--- config.mk ---
export PLATFORM = asap7
export DESIGN_NAME = control_unit
export DESIGN_NICKNAME = d
export VERILOG_FILES = /design/src/rtl/control_unit.sv
export SDC_FILE = /design/constraint.sdc
export NUM_CORES = 1
export LEC_CHECK = 0
export BUFFER_PORTS_ARGS = -buffer_cell BUFx2_ASAP7_75t_R
export CORE_UTILIZATION = 35
export CORNER = BC
export DETAILED_ROUTE_END_ITERATION = 10
export GPL_TIMING_DRIVEN = 0
export SLEW_MARGIN = 10
export SYNTH_ARGS = -nofsm -noshare
export SYNTH_HDL_FRONTEND = slang
export SYNTH_SLANG_ARGS = --single-unit
--- constraint.sdc ---
# times in ps, capacitances in fF
create_clock -name clk -period 240 [get_ports clk]
set_clock_uncertainty 15 [all_clocks]
set_input_delay 12 -clock clk [delete_from_list [all_inputs] [get_ports clk]]
set_output_delay 12 -clock clk [all_outputs]
set_load 5 [all_outputs]
--- src/rtl/control_unit.sv ---
// Instruction sequencer: fetches 16-bit words over req/ack, decodes and issues one datapath cycle each.
// Optional CTRL_SINGLE_STEP_EN adds a step input gating each fetch.
module control_unit #(
    parameter int unsigned PC_WIDTH = 8,
    parameter int unsigned RESET_PC = 0
) (
    input  logic                clk,
    input  logic                rst,
`ifdef CTRL_SINGLE_STEP_EN
    input  logic                step,
`endif
    output logic [PC_WIDTH-1:0] imem_addr,
    output logic                imem_req,
    input  logic                imem_ack,
    input  logic [15:0]         imem_data,
    input  logic                alu_zero,
    input  logic                alu_carry,
    output logic                alu_en,
    output logic [3:0]          alu_opcode,
    output logic [7:0]          user_write_data,
    output logic [3:0]          write_addr,
    output logic [3:0]          ra_addr,
    output logic [3:0]          rb_addr,
    output logic                write_en,
    output logic                flag_z,
    output logic                flag_c,
    output logic [PC_WIDTH-1:0] pc,
    output logic                halted
);
    localparam int unsigned OP_W  = 4;
    localparam int unsigned IMM_W = 8;

    localparam logic [OP_W-1:0] OP_LDI  = 4'hC;
    localparam logic [OP_W-1:0] OP_JMP  = 4'hD;
    localparam logic [OP_W-1:0] OP_BZ   = 4'hE;
    localparam logic [OP_W-1:0] OP_HALT = 4'hF;

    typedef enum logic [1:0] {S_FETCH, S_EXEC, S_HALT} state_t;

    state_t              r_state;
    logic [OP_W-1:0]     r_op;
    logic [IMM_W-1:0]    r_imm;
    logic [PC_WIDTH-1:0] r_pc;
    logic                r_imem_req;
    logic                r_alu_en;
    logic [OP_W-1:0]     r_alu_opcode;
    logic [IMM_W-1:0]    r_user_write_data;
    logic [3:0]          r_write_addr;
    logic [3:0]          r_ra_addr;
    logic [3:0]          r_rb_addr;
    logic                r_write_en;
    logic                r_flag_z;
    logic                r_flag_c;
    logic                r_halted;

    logic                w_ack;
    logic                w_step_ok;
    logic [OP_W-1:0]     w_op;
    logic                w_is_alu;
    logic                w_is_ldi;

    assign w_ack    = (r_state == S_FETCH) && r_imem_req && imem_ack;
    assign w_op     = imem_data[15:12];
    assign w_is_alu = (w_op < OP_LDI);
    assign w_is_ldi = (w_op == OP_LDI);

`ifdef CTRL_SINGLE_STEP_EN
    logic r_step_pend;

    // Sticky step request, consumed by the fetch it releases
    always_ff @(posedge clk or negedge rst) begin
        if (!rst) begin
            r_step_pend <= 1'b0;
        end else if (w_ack) begin
            r_step_pend <= 1'b0;
        end else if (step) begin
            r_step_pend <= 1'b1;
        end
    end

    assign w_step_ok = r_step_pend | step;
`else
    assign w_step_ok = 1'b1;
`endif

    // Sequencer; decoded strobes are loaded on the fetch edge so they are valid for exactly the EXEC cycle
    always_ff @(posedge clk or negedge rst) begin
        if (!rst) begin
            r_state           <= S_FETCH;
            r_op              <= '0;
            r_imm             <= '0;
            r_pc              <= PC_WIDTH'(RESET_PC);
            r_imem_req        <= 1'b0;
            r_alu_en          <= 1'b0;
            r_alu_opcode      <= '0;
            r_user_write_data <= '0;
            r_write_addr      <= '0;
            r_ra_addr         <= '0;
            r_rb_addr         <= '0;
            r_write_en        <= 1'b0;
            r_flag_z          <= 1'b0;
            r_flag_c          <= 1'b0;
            r_halted          <= 1'b0;
        end else begin
            r_alu_en          <= 1'b0;
            r_alu_opcode      <= '0;
            r_user_write_data <= '0;
            r_write_addr      <= '0;
            r_ra_addr         <= '0;
            r_rb_addr         <= '0;
            r_write_en        <= 1'b0;
            case (r_state)
                S_FETCH: begin
                    if (w_ack) begin
                        r_op              <= w_op;
                        r_imm             <= imem_data[7:0];
                        r_pc              <= r_pc + PC_WIDTH'(1);
                        r_imem_req        <= 1'b0;
                        r_state           <= S_EXEC;
                        r_write_en        <= w_is_alu | w_is_ldi;
                        r_alu_en          <= w_is_alu;
                        r_alu_opcode      <= w_is_alu ? w_op : 4'h0;
                        r_write_addr      <= (w_is_alu | w_is_ldi) ? imem_data[11:8] : 4'h0;
                        r_ra_addr         <= w_is_alu ? imem_data[7:4] : 4'h0;
                        r_rb_addr         <= w_is_alu ? imem_data[3:0] : 4'h0;
                        r_user_write_data <= w_is_ldi ? imem_data[7:0] : 8'h00;
                    end else begin
                        r_imem_req <= w_step_ok;
                    end
                end
                S_EXEC: begin
                    if (r_op < OP_LDI) begin
                        r_flag_z <= alu_zero;
                        r_flag_c <= alu_carry;
                    end
                    if ((r_op == OP_JMP) || ((r_op == OP_BZ) && r_flag_z)) begin
                        r_pc <= PC_WIDTH'(r_imm);
                    end
                    if (r_op == OP_HALT) begin
                        r_state    <= S_HALT;
                        r_halted   <= 1'b1;
                        r_imem_req <= 1'b0;
                    end else begin
                        r_state    <= S_FETCH;
                        r_imem_req <= w_step_ok;
                    end
                end
                S_HALT: begin
                    r_imem_req <= 1'b0;
                    r_halted   <= 1'b1;
                end
                default: begin
                    r_state    <= S_FETCH;
                    r_imem_req <= 1'b0;
                end
            endcase
        end
    end

    assign imem_addr       = r_pc;
    assign pc              = r_pc;
    assign imem_req        = r_imem_req;
    assign alu_en          = r_alu_en;
    assign alu_opcode      = r_alu_opcode;
    assign user_write_data = r_user_write_data;
    assign write_addr      = r_write_addr;
    assign ra_addr         = r_ra_addr;
    assign rb_addr         = r_rb_addr;
    assign write_en        = r_write_en;
    assign flag_z          = r_flag_z;
    assign flag_c          = r_flag_c;
    assign halted          = r_halted;

endmodule
## Yosys cells after proc, flatten, opt, wreduce, memory -nomap -nowiden

Index checks and enable logic that the tools add are counted.
W data, S select, Z words.

- Logic and storage cells: 71
- Bits in read-only memories: 0
- Bits in registers: 52
- Bits in writable memories: 0
- Memories: 0
- Latch bits: 0
- Output and inout bits: 46
- Bits of input ports: 21

- Add/subtract/negate cells: 1
- Muxes and demuxes: 30
- Eq/ne operators: 9
- Bitwise logic cells: 2
- Reduce and logical (&&, ||, !) cells: 12
- Magnitude comparators: 2
- Shifts and indexed selects: 0
- $mul: 0
- Divide/modulo/power cells: 0

Operator list:

| kind | count |
|---|---|
| $mux W4 | 12 |
| $mux W8 | 5 |
| $eq A4 B4 Y1 const B | 4 |
| $pmux W8 S2 | 1 |
| $add A8 B1 Y8 const B | 1 |
| $lt A4 B4 Y1 const B | 2 |
| $reduce_and A2 Y1 | 4 |
| $mux W1 | 7 |
| $ne A2 B2 Y1 const B | 3 |
| $pmux W2 S3 | 1 |
| $mux W2 | 2 |
| $pmux W1 S2 | 2 |
| $reduce_bool A2 Y1 | 2 |
| $logic_and A1 B1 Y1 | 3 |
| $reduce_and A3 Y1 | 1 |
| $eq A2 B1 Y1 const B | 1 |
| $eq A2 B2 Y1 const B | 1 |
| $logic_not A2 Y1 | 1 |
| $logic_or A1 B1 Y1 | 1 |
| $not A1 Y1 | 1 |
| $or A1 B1 Y1 | 1 |

## Logic depth before layout (Yosys ltp)

Gate-level depths: netlist of the first run.

- Word-level depth: 5
- Mapped depth: 7
- Mapped depth without buffers: 5

## Worst setup path before layout of the first run

OpenSTA, ideal clock, no wires.

- Kind: register to register
- From: register r_state[1]
- To: register r_user_write_data[0] (netlist: user_write_data[0])
- Data required time: 210.4 ps
- Slack: 45.7 ps
- Stages on the path, launching flop included: 7
- Arrival time: 164.6 ps
- Clock period less this slack: 194.3 ps
- Setup time: 14.6 ps
- Path buffers: 1
- Cell sequence: DFFASRHQNx1 -> BUFx6f -> NAND2x1 -> OR3x2 -> INVx3 -> AND4x2 -> AND2x2

- Longest elaborated chain between the ends: 5

Ends and longest elaborated chain:

| what | RTL line | text |
|---|---|---|
| start: declaration | 40 | `state_t r_state;` |
| start signal: assignment | 89 | `r_state <= S_FETCH;` |
| start signal: assignment | 119 | `r_state <= S_EXEC;` |
| start signal: assignment | 140 | `r_state <= S_HALT;` |
| $logic_not A2 Y1 (*) | 62, 112 |  |
| $logic_and A1 B1 Y1 (2 in series) | 62 | `assign w_ack = (r_state == S_FETCH) && r_imem_req && imem_ack;` |
| $mux W8 | 114 | `if (w_ack) begin` |
| $mux W8 (*) | 112 | `case (r_state)` |
| end signal: assignment | 126 | `r_user_write_data <= w_is_ldi ? imem_data[7:0] : 8'h00;` |
| end: declaration | 47 | `logic [IMM_W-1:0] r_user_write_data;` |

Every way passes the cells marked *; elsewhere a longest branch is shown, timed or not.
A chain may end at the register's enable or synchronous reset.

## Worst setup path in the final report of the first run

- From: register r_state[1]
- To: register r_user_write_data[6] (netlist: user_write_data[6])

The elaborated chain is that of the path after synthesis.

==> run summary, run 1 <==
SYNTH
------------------------------------------------------------------------------------------
Mapped Area                                                                       33.9 µm²
Average footprint of a synthesized cell                                          0.152 µm²
Number of unique standard cell types used by synthesis                                  29
Cells after Synth                                                                      223
Sequential-to-total area share from yosys stat                                       0.581
Synthesis Warnings                                                                       1
Commonest cells in the netlist                                                DFFASRHQNx1_ASAP7_75t_R (52), INVx1_ASAP7_75t_R (44), AO21x1_ASAP7_75t_R (18), AND2x2_ASAP7_75t_R (16), AND3x1_ASAP7_75t_R (14)
Most frequently used cell type in the post-synthesis netlist                  DFFASRHQNx1_ASAP7_75t_R
Yosys top cell by area                                                        DFFASRHQNx1_ASAP7_75t_R
Share of the synthesized area in the top cell type                                   0.581
Async set-reset flop share out of synthesis                                           1.00
Main area contributors after synthesis                                        DFFASRHQNx1_ASAP7_75t_R (58%), INVx1_ASAP7_75t_R (5.7%), AO21x1_ASAP7_75t_R (4.6%), AO22x1_ASAP7_75t_R (4.3%), AND2x2_ASAP7_75t_R (4.1%)
Number of synthesized register bits                                                     52
Leading register cell type out of synthesis                                   DFFASRHQNx1_ASAP7_75t_R

PLACE
------------------------------------------------------------------------------------------
Setup Slack @ Placement                                                            32.0 ps
Number of buffers added on ports                                                        66
Inst Count DP                                                                          412
Half-perimeter wire length of the detailed placement result                         485 µm
Final Wtd Congestion                                                                 0.558
Post-Place Cell Area                                                              43.1 µm²

FLOORPLAN
------------------------------------------------------------------------------------------
Effective utilization at floorplan                                                   0.357
Std-Cell Rows                                                                           36
Die H                                                                              11.8 µm
Core Footprint                                                                    95.0 µm²
Die Wd                                                                             11.8 µm
Die area                                                                           140 µm²
Top-level port count                                                                    67

CLOCK TREE
------------------------------------------------------------------------------------------
Clock tree from TritonCTS                                                             done
Maximum clock path buffer count                                                          2
Clk sink count                                                                          52
Clock edge transition at the registers on the reported setup and hold paths          32 ps
Number of levels the H-tree was split into                                               2
Latest clock arrival within the worst-skew pair                                      41 ps
Clock Tree Root                                                               BUFx2_ASAP7_75t_R
Post-CTS Hold Buffers                                                                   84
Total setup buffers inserted after CTS                                                   0
PostCTS Resize Cnt                                                                       0
CTS Buf Count                                                                            5

DETAILED ROUTING
------------------------------------------------------------------------------------------
Violation count after the first detailed-routing iteration                              42
First drt pass iteration count                                                           3
Total vias in the final route                                                         2652
M2 Routed Length                                                                    238 µm
Count of unresolved DRC violations after routing                                         0
Total Wirelength                                                                    691 µm
Final antenna-violating net count                                                        0
Total M4 wirelength after detailed routing                                           65 µm
M3 wire length                                                                      351 µm
Routed length per instance                                                         1.37 µm
DR vias/cell                                                                          5.27

FINISH
------------------------------------------------------------------------------------------
Share of final-layout standard cells stronger than drive strength 1                  0.473
FILL cells                                                                             526
Design Area, Final                                                                49.9 µm²
Antenna diode count                                                                      0
Growth of design area from synthesis to finish                                       47.1%
Layout net count                                                                       452
Post-route non-filler standard cell count                                              503

TIMING
------------------------------------------------------------------------------------------
Fmax                                                                              4440 MHz
Hold Vio Cnt, Final                                                                      2
Number of max-slew violations in the final report                                        0
Final clock period utilization by the worst path                                     0.937
Time the worst path needs with I/O delays and setup                                 225 ps
Actual slew at the worst max-slew pin                                               164 ps
Setup-violating endpoint count in the final report                                       0
Slew HR                                                                              0.487
Setup repair after global routing missed its margin                                     no
Worst hold slack                                                                  -4.84 ps
Setup total negative slack                                                            0 ps
Crit path setup slack, layout                                                      15.0 ps

HOLD PATH
------------------------------------------------------------------------------------------
Path class of the lowest-slack min-delay path                                 input pin to async pin

CRITICAL PATH
------------------------------------------------------------------------------------------
Element type at the critical path start                                           register
Worst EP required                                                                   254 ps
Origin of the critical flop-to-flop path                                        r_state[1]
Worst setup path startpoint                                                     r_state[1]
Critical Path Fanout Max                                                                10
Critical register-to-register path endpoint                                   user_write_data[6]
Reg2reg path depth                                                                       7
Arrival time of the worst setup path                                                239 ps
Minimum setup slack among reg-to-reg paths                                           15 ps
Setup Crit Path Kind                                                          register to register
CP Capture Type                                                                   register

JOB
------------------------------------------------------------------------------------------
Max cap viols                                                                            0

POWER
------------------------------------------------------------------------------------------
Pleak                                                                              22.8 nW
Combinational group share of total power                                             0.512
Maximum ir drop on the vdd rail                                                  0.00680 V
Power density cells                                                           26200 nW/µm²
Reg power frac                                                                       0.363
Switching power of the nets                                                       0.546 mW
Clock share of power                                                                 0.124
Total internal power                                                              0.761 mW
Fraction of power spent switching nets                                               0.418
Overall Power                                                                      1.31 mW

GRT
------------------------------------------------------------------------------------------
Overflow left after global routing                                                       0
Wire length of the first global-routing pass                                       1150 µm
Total GRT Usage                                                                     0.0629
Pin count of the biggest net entering global routing                                    46
Vias in the first global route                                                        2684

RUN STATUS
------------------------------------------------------------------------------------------
Violations in the final reports                                               negative hold slack
Run status                                                                    finished with violations

-- stage by stage --
step | hold WS [ps] | util
final | -4.84 | 0.525
after global routing | 2.59 | 0.525
after CTS | 2.67 | 0.525
after detailed placement | 10.5 | 0.453
after global placement | 10.2 | 0.453
after floorplan | -19.9 | -
-- logic make-up (layout without fill, tap and decap cells) --
logic type | after synthesis | count (layout) | synth area share
other | 1 | 52 | 0.00129
AO/OA/AOI/OAI | 46 | 46 | 0.152
buffers and inverters | 61 | 218 | 0.0963
AND/OR/NAND/NOR | 63 | 63 | 0.170
flip-flops | 52 | 52 | 0.581
-- flip-flops by register name, summed over array words and instances, names as in the netlist, 2 cells and up --
name / count
imem_addr: 8
r_imm: 8
user_write_data: 8
alu_opcode: 4
r_op: 4
ra_addr: 4
rb_addr: 4
write_addr: 4
r_state: 2
-- layer usage --
metal,part of all wire,vias up,track usage
M4,0.094,43,0.0204
M3,0.51,133,0.139
M6,0,0,0
M7,0,-,0
M2,0.34,1410,0.124
M5,0.051,0,0.0226
M1,-,1066,-
-- worst max-delay path, stage by stage, from the launching register on --
cell	delay (ps)
DFFASRHQNx1_ASAP7_75t_R	47
BUFx6f_ASAP7_75t_R	18
NAND2x1_ASAP7_75t_R	10
OR3x2_ASAP7_75t_R	34
INVx3_ASAP7_75t_R	16
AND4x2_ASAP7_75t_R	39
AND2x2_ASAP7_75t_R	19
BUFx2_ASAP7_75t_R	13
-- power by group through the flow --
stage,Sequential (mW),Clock (mW),Combinational [mW]
floorplan,0.474,0,0.490
global placement,0.484,0,0.627
detailed placement,0.485,0,0.630
CTS,0.476,0.166,0.674
global route,0.482,0.171,0.700
finish,0.475,0.163,0.670
-- how the worst max path moves through the flow --
stage                               to  slack (ps)  cells past startpoint
finish              user_write_data[6]          15                      7
detailed placement  user_write_data[0]          32                      6
CTS                 user_write_data[5]          16                      7
global route        user_write_data[6]           9                      7
global placement    user_write_data[0]          33                      6
floorplan           user_write_data[0]          46                      6
-- cell usage in the layout (no fill, tap or decap), types with 2 or more instances in the layout --
| master | count |
|---|---|
| DFFASRHQNx1_ASAP7_75t_R | 52 |
| BUFx3_ASAP7_75t_R | 2 |
| OAI22x1_ASAP7_75t_R | 2 |
| AO21x1_ASAP7_75t_R | 18 |
| BUFx2_ASAP7_75t_R | 168 |
| OR5x1_ASAP7_75t_R | 2 |
| OR2x2_ASAP7_75t_R | 6 |
| AOI22x1_ASAP7_75t_R | 3 |
| BUFx8_ASAP7_75t_R | 2 |
| AO32x1_ASAP7_75t_R | 2 |
| INVx1_ASAP7_75t_R | 44 |
| AOI21x1_ASAP7_75t_R | 3 |
| OR3x1_ASAP7_75t_R | 3 |
| OA21x2_ASAP7_75t_R | 4 |
| AND2x2_ASAP7_75t_R | 16 |
| TIEHIx1_ASAP7_75t_R | 52 |
| AND3x1_ASAP7_75t_R | 14 |
| NOR2x1_ASAP7_75t_R | 11 |
| AO22x1_ASAP7_75t_R | 11 |
| NAND2x1_ASAP7_75t_R | 6 |
-- cell type report --
cell class              instances  area (µm²)  area share
well taps                      72        2.10      0.0421
clock buffers                   7       0.714      0.0143
tie cells                      52        2.27      0.0456
multi-input cells             109        10.9       0.219
inverters                      45        2.00      0.0400
flip-flops and latches         52        19.7       0.395
plain buffers                  16        1.27      0.0254
repair buffers                150        10.9       0.219
Note: power is estimated with default switching activity, not from simulation.
==> run 2: changes to the inputs <==
CORE_ASPECT_RATIO = 1.5   (was unset)
RECOVER_POWER = 100   (was unset)
==> run 2 against run 1 <==
- the flow still finishes with violations (negative hold slack)
- count of clock-buffer cells in the layout did not move
- flip-flop and latch count did not move
- hold slack improved by 3.2 ps
- register-to-register slack barely moved
- largest power group unchanged
- highest routed layer unchanged
==> run summary, run 2 (synthesis gave the netlist of run 1 again) <==
FINISH
------------------------------------------------------------------------------------------
FILL cells                                                                             528   was 526
Commonest non-fill, non-tap cells in the layout                               BUFx2_ASAP7_75t_R (163), DFFASRHQNx1_ASAP7_75t_R (52), TIEHIx1_ASAP7_75t_R (52), INVx1_ASAP7_75t_R (44), AO21x1_ASAP7_75t_R (18)   was BUFx2_ASAP7_75t_R (168), DFFASRHQNx1_ASAP7_75t_R (52), TIEHIx1_ASAP7_75t_R (52), INVx1_ASAP7_75t_R (44), AO21x1_ASAP7_75t_R (18)
Share of final-layout standard cells stronger than drive strength 1                  0.465   was 0.473
Antenna diode count                                                                      0   unchanged
Leading cell type in the layout, fill and taps excluded                       BUFx2_ASAP7_75t_R   unchanged
Layout net count                                                                       449   was 452
Growth of design area from synthesis to finish                                       47.8%   was 47.1%
Post-layout utilization of the core                                                  0.528   was 0.525

DETAILED ROUTING
------------------------------------------------------------------------------------------
Total Wirelength                                                                    756 µm   was 691 µm
Violation count after the first detailed-routing iteration                              49   was 42
Total vias in the final route                                                         2666   was 2652
Routed length per instance                                                         1.47 µm   was 1.37 µm
Final antenna-violating net count                                                        0   unchanged
Count of unresolved DRC violations after routing                                         0   unchanged
DR vias/cell                                                                          5.17   was 5.27
First drt pass iteration count                                                           4   was 3

CLOCK TREE
------------------------------------------------------------------------------------------
Clock edge transition at the registers on the reported setup and hold paths          20 ps   was 32 ps
Clock tree from TritonCTS                                                             done   unchanged
Latest clock arrival within the worst-skew pair                                      43 ps   was 41 ps
Clk sink count                                                                          52   unchanged
PostCTS Resize Cnt                                                                       0   unchanged
Number of levels the H-tree was split into                                               2   unchanged
CTS Buf Count                                                                            5   unchanged
Clock Tree Root                                                               BUFx4_ASAP7_75t_R   was BUFx2_ASAP7_75t_R
Maximum clock path buffer count                                                          2   unchanged

PLACE
------------------------------------------------------------------------------------------
Half-perimeter wire length of the detailed placement result                         515 µm   was 485 µm
Final Wtd Congestion                                                                 0.549   was 0.558
Number of buffers added on ports                                                        66   unchanged

TIMING
------------------------------------------------------------------------------------------
Worst hold slack                                                                  -1.68 ps   was -4.84 ps
Hold Vio Cnt, Final                                                                      1   was 2
Actual slew at the worst max-slew pin                                               147 ps   was 164 ps
Slew HR                                                                              0.540   was 0.487
Setup total negative slack                                                            0 ps   unchanged
Final clock period utilization by the worst path                                     0.933   was 0.937
Number of max-slew violations in the final report                                        0   unchanged
Time the worst path needs with I/O delays and setup                                 224 ps   was 225 ps
Setup-violating endpoint count in the final report                                       0   unchanged
Fmax                                                                              4470 MHz   was 4440 MHz
Setup repair after global routing missed its margin                                     no   unchanged

CRITICAL PATH
------------------------------------------------------------------------------------------
Element type at the critical path start                                           register   unchanged
Reg2reg path depth                                                                       7   unchanged
Origin of the critical flop-to-flop path                                        r_state[1]   unchanged
Setup Crit Path Kind                                                          register to register   unchanged
Critical path's slowest cell                                                  DFFASRHQNx1_ASAP7_75t_R   unchanged
Arrival time of the worst setup path                                                241 ps   was 239 ps
Sequence of cells on the critical path                                        BUFx6f -> NAND2x1 -> OR3x1 -> INVx3 -> AND4x2 -> AND2x2 -> BUFx2   was BUFx6f -> NAND2x1 -> OR3x2 -> INVx3 -> AND4x2 -> AND2x2 -> BUFx2
Minimum setup slack among reg-to-reg paths                                           16 ps   was 15 ps
Worst EP required                                                                   257 ps   was 254 ps
Maximum cell stage delay along the critical path                                     44 ps   was 47 ps
Critical register-to-register path endpoint                                   user_write_data[5]   was user_write_data[6]
CP Capture Type                                                                   register   unchanged
Critical Path Fanout Max                                                                10   unchanged

FLOORPLAN
------------------------------------------------------------------------------------------
Die area                                                                           141 µm²   was 140 µm²
Die Wd                                                                             10.0 µm   was 11.8 µm
Effective utilization at floorplan                                                   0.357   about the same
Die H                                                                              14.1 µm   was 11.8 µm
Top-level port count                                                                    67   unchanged
Std-Cell Rows                                                                           44   was 36
Core Footprint                                                                    94.9 µm²   was 95.0 µm²

GRT
------------------------------------------------------------------------------------------
Total GRT Usage                                                                     0.0681   was 0.0629
Wire length of the first global-routing pass                                       1210 µm   was 1150 µm
Vias in the first global route                                                        2668   was 2684
Pin count of the biggest net entering global routing                                    43   was 46
Overflow left after global routing                                                       0   unchanged

RUN STATUS
------------------------------------------------------------------------------------------
Violations in the final reports                                               negative hold slack   unchanged
Run status                                                                    finished with violations   unchanged

POWER
------------------------------------------------------------------------------------------
Power density cells                                                           26400 nW/µm²   was 26200 nW/µm²
Pleak                                                                              22.6 nW   was 22.8 nW
Maximum ir drop on the vdd rail                                                  0.00526 V   was 0.00680 V

JOB
------------------------------------------------------------------------------------------
Max cap viols                                                                            0   unchanged

HOLD PATH
------------------------------------------------------------------------------------------
Path class of the lowest-slack min-delay path                                 input pin to async pin   unchanged

-- run 2: cell types whose count changed in the layout (fill, tap and decap cells not counted) --
cell                 before  now
BUFx4_ASAP7_75t_R         0    5
BUFx2_ASAP7_75t_R       168  163
OR3x1_ASAP7_75t_R         3    4
NAND2x2_ASAP7_75t_R       1    0
BUFx3_ASAP7_75t_R         2    0
BUFx8_ASAP7_75t_R         2    0
BUFx12_ASAP7_75t_R        0    1
OR3x2_ASAP7_75t_R         1    0
NAND2x1_ASAP7_75t_R       6    7
-- run 2: worst max-delay path by stage --
stage	startpoint	end	depth (start not counted)
after floorplan	r_state[1]	user_write_data[0]	6
after global placement	r_state[1]	user_write_data[2]	6
after detailed placement	r_state[1]	user_write_data[5]	6
after CTS	r_state[1]	user_write_data[5]	7
after global routing	r_state[1]	user_write_data[5]	7
final	r_state[1]	user_write_data[5]	7
-- run 2: where the power goes --
group	internal, mW	switching, mW
logic	0.290	0.376
registers	0.402	0.0744
clock network	0.0838	0.100
-- run 2: critical path, delay by kind of cell (launching register included) --
| kind | cells | cell delay [ps] |
|---|---|---|
| buffers and inverters | 3 | 48 |
| flip-flops | 1 | 44 |
| AND/OR/NAND/NOR | 4 | 102 |
-- run 2: final cells by class --
class                      instances  area [µm²]  area share
clock buffer                       7       0.816      0.0163
tie                               52        2.27      0.0453
multi-input combinational        109        10.8       0.216
buffer                            16        1.24      0.0247
inverter                          45        2.00      0.0398
sequential                        52        19.7       0.393
tap                               88        2.57      0.0512
timing repair buffer             147        10.7       0.214
-- run 2: metal layers --
metal / vias to the layer above / wire (µm) / GRT usage
M1: 1060 / - / -
M2: 1421 / 242 / 0.122
M3: 143 / 410 / 0.153
M4: 42 / 65 / 0.0253
M5: 0 / 38 / 0.0294
M6: 0 / 0 / 0
M7: - / 0 / 0
-- run 2: timing repair --
item,CTS,global route
hold buffers,81,0
endpoints found under the hold margin,92,0
setup buffers,0,0
-- run 2: metrics by stage --
step                setup slack, ps  power, mW  cell area, µm²  cells
floorplan                      45.7      0.964            36.2    274
global placement               30.7       1.11            43.5    428
detailed placement             31.1       1.12            43.5    428
CTS                            16.3       1.34            50.3    516
global route                   10.5       1.37            50.2    516
finish                         16.1       1.33            50.2    516
==> run 3: changes to the inputs <==
--- a/config.mk
+++ b/config.mk
@@ -7,3 +7,2 @@
 export LEC_CHECK = 0
-export BUFFER_PORTS_ARGS = -buffer_cell BUFx2_ASAP7_75t_R
 export CORE_ASPECT_RATIO = 1.5
@@ -12,2 +11,3 @@
 export DETAILED_ROUTE_END_ITERATION = 10
+export DONT_BUFFER_PORTS = 1
 export GPL_TIMING_DRIVEN = 0
--- a/constraint.sdc
+++ b/constraint.sdc
@@ -5,2 +5,2 @@
 set_output_delay 12 -clock clk [all_outputs]
-set_load 5 [all_outputs]
+set_load 0.5 [all_outputs]
==> run 3 against run 2 <==
- the run still ends with negative hold slack unresolved
- combinational power down 27%
- clock power up 5%
- setup slack worse by 9.9 ps
- global-route usage up 0.085 points
- total power down 13%
- critical path depth up 1
- critical path type unchanged
==> run summary, run 3 (synthesis gave the netlist of run 1 again) <==
DETAILED ROUTING
------------------------------------------------------------------------------------------
M3 wire length                                                                      413 µm   was 410 µm
Total vias in the final route                                                         2560   was 2666
Final antenna-violating net count                                                        0   unchanged
Violation count after the first detailed-routing iteration                              25   was 49
Total Wirelength                                                                    758 µm   was 756 µm
Count of unresolved DRC violations after routing                                         0   unchanged
Routed length per instance                                                         1.59 µm   was 1.47 µm
DR vias/cell                                                                          5.36   was 5.17
M2 Routed Length                                                                    232 µm   was 242 µm
First drt pass iteration count                                                           4   unchanged
Total M4 wirelength after detailed routing                                           65 µm   unchanged

TIMING
------------------------------------------------------------------------------------------
Number of max-slew violations in the final report                                        0   unchanged
Time the worst path needs with I/O delays and setup                                 234 ps   was 224 ps
Setup total negative slack                                                            0 ps   unchanged
Setup-violating endpoint count in the final report                                       0   unchanged
Actual slew at the worst max-slew pin                                               125 ps   was 147 ps
Worst hold slack                                                                 -0.128 ps   was -1.68 ps
Slew HR                                                                              0.610   was 0.540
Crit path setup slack, layout                                                      6.20 ps   was 16.1 ps
Setup repair after global routing missed its margin                                     no   unchanged
Final clock period utilization by the worst path                                     0.974   was 0.933
Hold Vio Cnt, Final                                                                      2   was 1
Fmax                                                                              4280 MHz   was 4470 MHz

CRITICAL PATH
------------------------------------------------------------------------------------------
Maximum cell stage delay along the critical path                                     45 ps   was 44 ps
Sequence of cells on the critical path                                        BUFx6f -> NAND2x1 -> OR3x2 -> INVx4 -> AND4x2 -> BUFx2 -> AND2x2 -> BUFx2   was BUFx6f -> NAND2x1 -> OR3x1 -> INVx3 -> AND4x2 -> AND2x2 -> BUFx2
Critical Path Fanout Max                                                                10   unchanged
Critical path's slowest cell                                                  DFFASRHQNx1_ASAP7_75t_R   unchanged
Arrival time of the worst setup path                                                250 ps   was 241 ps
Worst EP required                                                                   257 ps   about the same
Most frequent cell on the critical path                                       BUFx2_ASAP7_75t_R
CP Capture Type                                                                   register   unchanged
Minimum setup slack among reg-to-reg paths                                            6 ps   was 16 ps
Element type at the critical path start                                           register   unchanged
Setup Crit Path Kind                                                          register to register   unchanged

FLOORPLAN
------------------------------------------------------------------------------------------
Effective utilization at floorplan                                                   0.357   unchanged
Top-level port count                                                                    67   unchanged
Core Footprint                                                                    94.9 µm²   unchanged
Std-Cell Rows                                                                           44   unchanged
Die Wd                                                                             10.0 µm   unchanged
Die H                                                                              14.1 µm   unchanged
Die area                                                                           141 µm²   unchanged

FINISH
------------------------------------------------------------------------------------------
FILL cells                                                                             474   was 528
Commonest non-fill, non-tap cells in the layout                               BUFx2_ASAP7_75t_R (122), DFFASRHQNx1_ASAP7_75t_R (52), TIEHIx1_ASAP7_75t_R (52), INVx1_ASAP7_75t_R (44), AO21x1_ASAP7_75t_R (18)   was BUFx2_ASAP7_75t_R (163), DFFASRHQNx1_ASAP7_75t_R (52), TIEHIx1_ASAP7_75t_R (52), INVx1_ASAP7_75t_R (44), AO21x1_ASAP7_75t_R (18)
Share of final-layout standard cells stronger than drive strength 1                  0.415   was 0.465
Growth of design area from synthesis to finish                                       39.8%   was 47.8%
Leading cell type in the layout, fill and taps excluded                       BUFx2_ASAP7_75t_R   unchanged
Layout net count                                                                       410   was 449
Design Area, Final                                                                47.4 µm²   was 50.2 µm²
Antenna diode count                                                                      0   unchanged

CLOCK TREE
------------------------------------------------------------------------------------------
Latest clock arrival within the worst-skew pair                                      45 ps   was 43 ps
Clk sink count                                                                          52   unchanged
Number of levels the H-tree was split into                                               2   unchanged
Clock edge transition at the registers on the reported setup and hold paths          22 ps   was 20 ps
CTS Buf Count                                                                            5   unchanged
Clock tree from TritonCTS                                                             done   unchanged
Maximum clock path buffer count                                                          2   unchanged
Clock Tree Root                                                               BUFx4_ASAP7_75t_R   unchanged

GRT
------------------------------------------------------------------------------------------
Wire length of the first global-routing pass                                       1220 µm   was 1210 µm
Vias in the first global route                                                        2613   was 2668
Total GRT Usage                                                                     0.0689   was 0.0681
Overflow left after global routing                                                       0   unchanged
Pin count of the biggest net entering global routing                                    37   was 43

POWER
------------------------------------------------------------------------------------------
Pleak                                                                              20.7 nW   was 22.6 nW
Maximum ir drop on the vdd rail                                                  0.00490 V   was 0.00526 V
Power density cells                                                           24300 nW/µm²   was 26400 nW/µm²

HOLD PATH
------------------------------------------------------------------------------------------
Path class of the lowest-slack min-delay path                                 input pin to register   was input pin to async pin

PLACE
------------------------------------------------------------------------------------------
Setup Slack @ Placement                                                            31.4 ps   was 31.1 ps
Final Wtd Congestion                                                                 0.551   was 0.549
Half-perimeter wire length of the detailed placement result                         493 µm   was 515 µm
Number of buffers added on ports                                                         0   was 66
Post-Place Cell Area                                                              38.7 µm²   was 43.5 µm²

JOB
------------------------------------------------------------------------------------------
Max cap viols                                                                            0   unchanged

RUN STATUS
------------------------------------------------------------------------------------------
Run status                                                                    finished with violations   unchanged
Violations in the final reports                                               negative hold slack   unchanged

-- run 3: cell count changes in the layout (fill, tap and decap cells not counted), sizes merged --
cell  delta
BUF     -40
INV      +2
-- run 3: stage by stage --
stage	util	std cells	power [mW]	hold WS, ps
after floorplan	-	274	0.831	-19.9
after global placement	0.408	362	0.879	-18.7
after detailed placement	0.408	362	0.881	-18.9
after CTS	0.496	472	1.15	-26.0
after global routing	0.500	478	1.20	0.0792
final	0.500	478	1.15	-0.128
-- run 3: path summary, 6_finish.rpt --
kind / start / to / depth (start not counted)
min in group asynchronous: rst / user_write_data[3] / 4
worst min-delay path: imem_data[13] / alu_opcode[1] / 5
worst min register to register: halted / halted / 1
worst max register to register: r_state[1] / user_write_data[6] / 8
max in group asynchronous: rst / r_op[3] / 5
worst max-delay path: r_state[1] / user_write_data[6] / 8
-- run 3: layout make-up --
class / count / area [µm²] / area share
Clock inverter: 2 / 0.160 / 0.00338
Timing Repair Buffer: 108 / 7.89 / 0.166
Clock buffer: 6 / 0.744 / 0.0157
Tie cell: 52 / 2.27 / 0.0479
Inverter: 45 / 2.01 / 0.0424
Multi-Input combinational cell: 109 / 10.8 / 0.229
Sequential cell: 52 / 19.7 / 0.415
Tap cell: 88 / 2.57 / 0.0541
Buffer: 16 / 1.24 / 0.0261
-- run 3: worst max-delay path: cells and delay by family (launching register included) --
family                 cells  cell delay [ps]
AND/OR/NAND/NOR            4               92
flip-flops                 1               45
buffers and inverters      4               65
-- run 3: metal layers --
layer	track usage	part of all wire	up-vias
M4	0.0239	0.086	42
M3	0.160	0.54	136
M2	0.119	0.31	1399
M7	0	0	-
M1	-	-	983
M6	0	0	0
M5	0.0300	0.061	0
-- run 3: power by group --
part | internal, mW | switching [mW]
logic | 0.248 | 0.237
clock network | 0.0835 | 0.110
registers | 0.401 | 0.0740
total | 0.733 | 0.421
-- run 3: repair_timing --
action	4_1_cts	5_1_grt
gates resized for setup	0	1
endpoints found under the hold margin	102	3
setup endpoints to repair	0	6
setup buffers	0	1
hold buffers	102	5
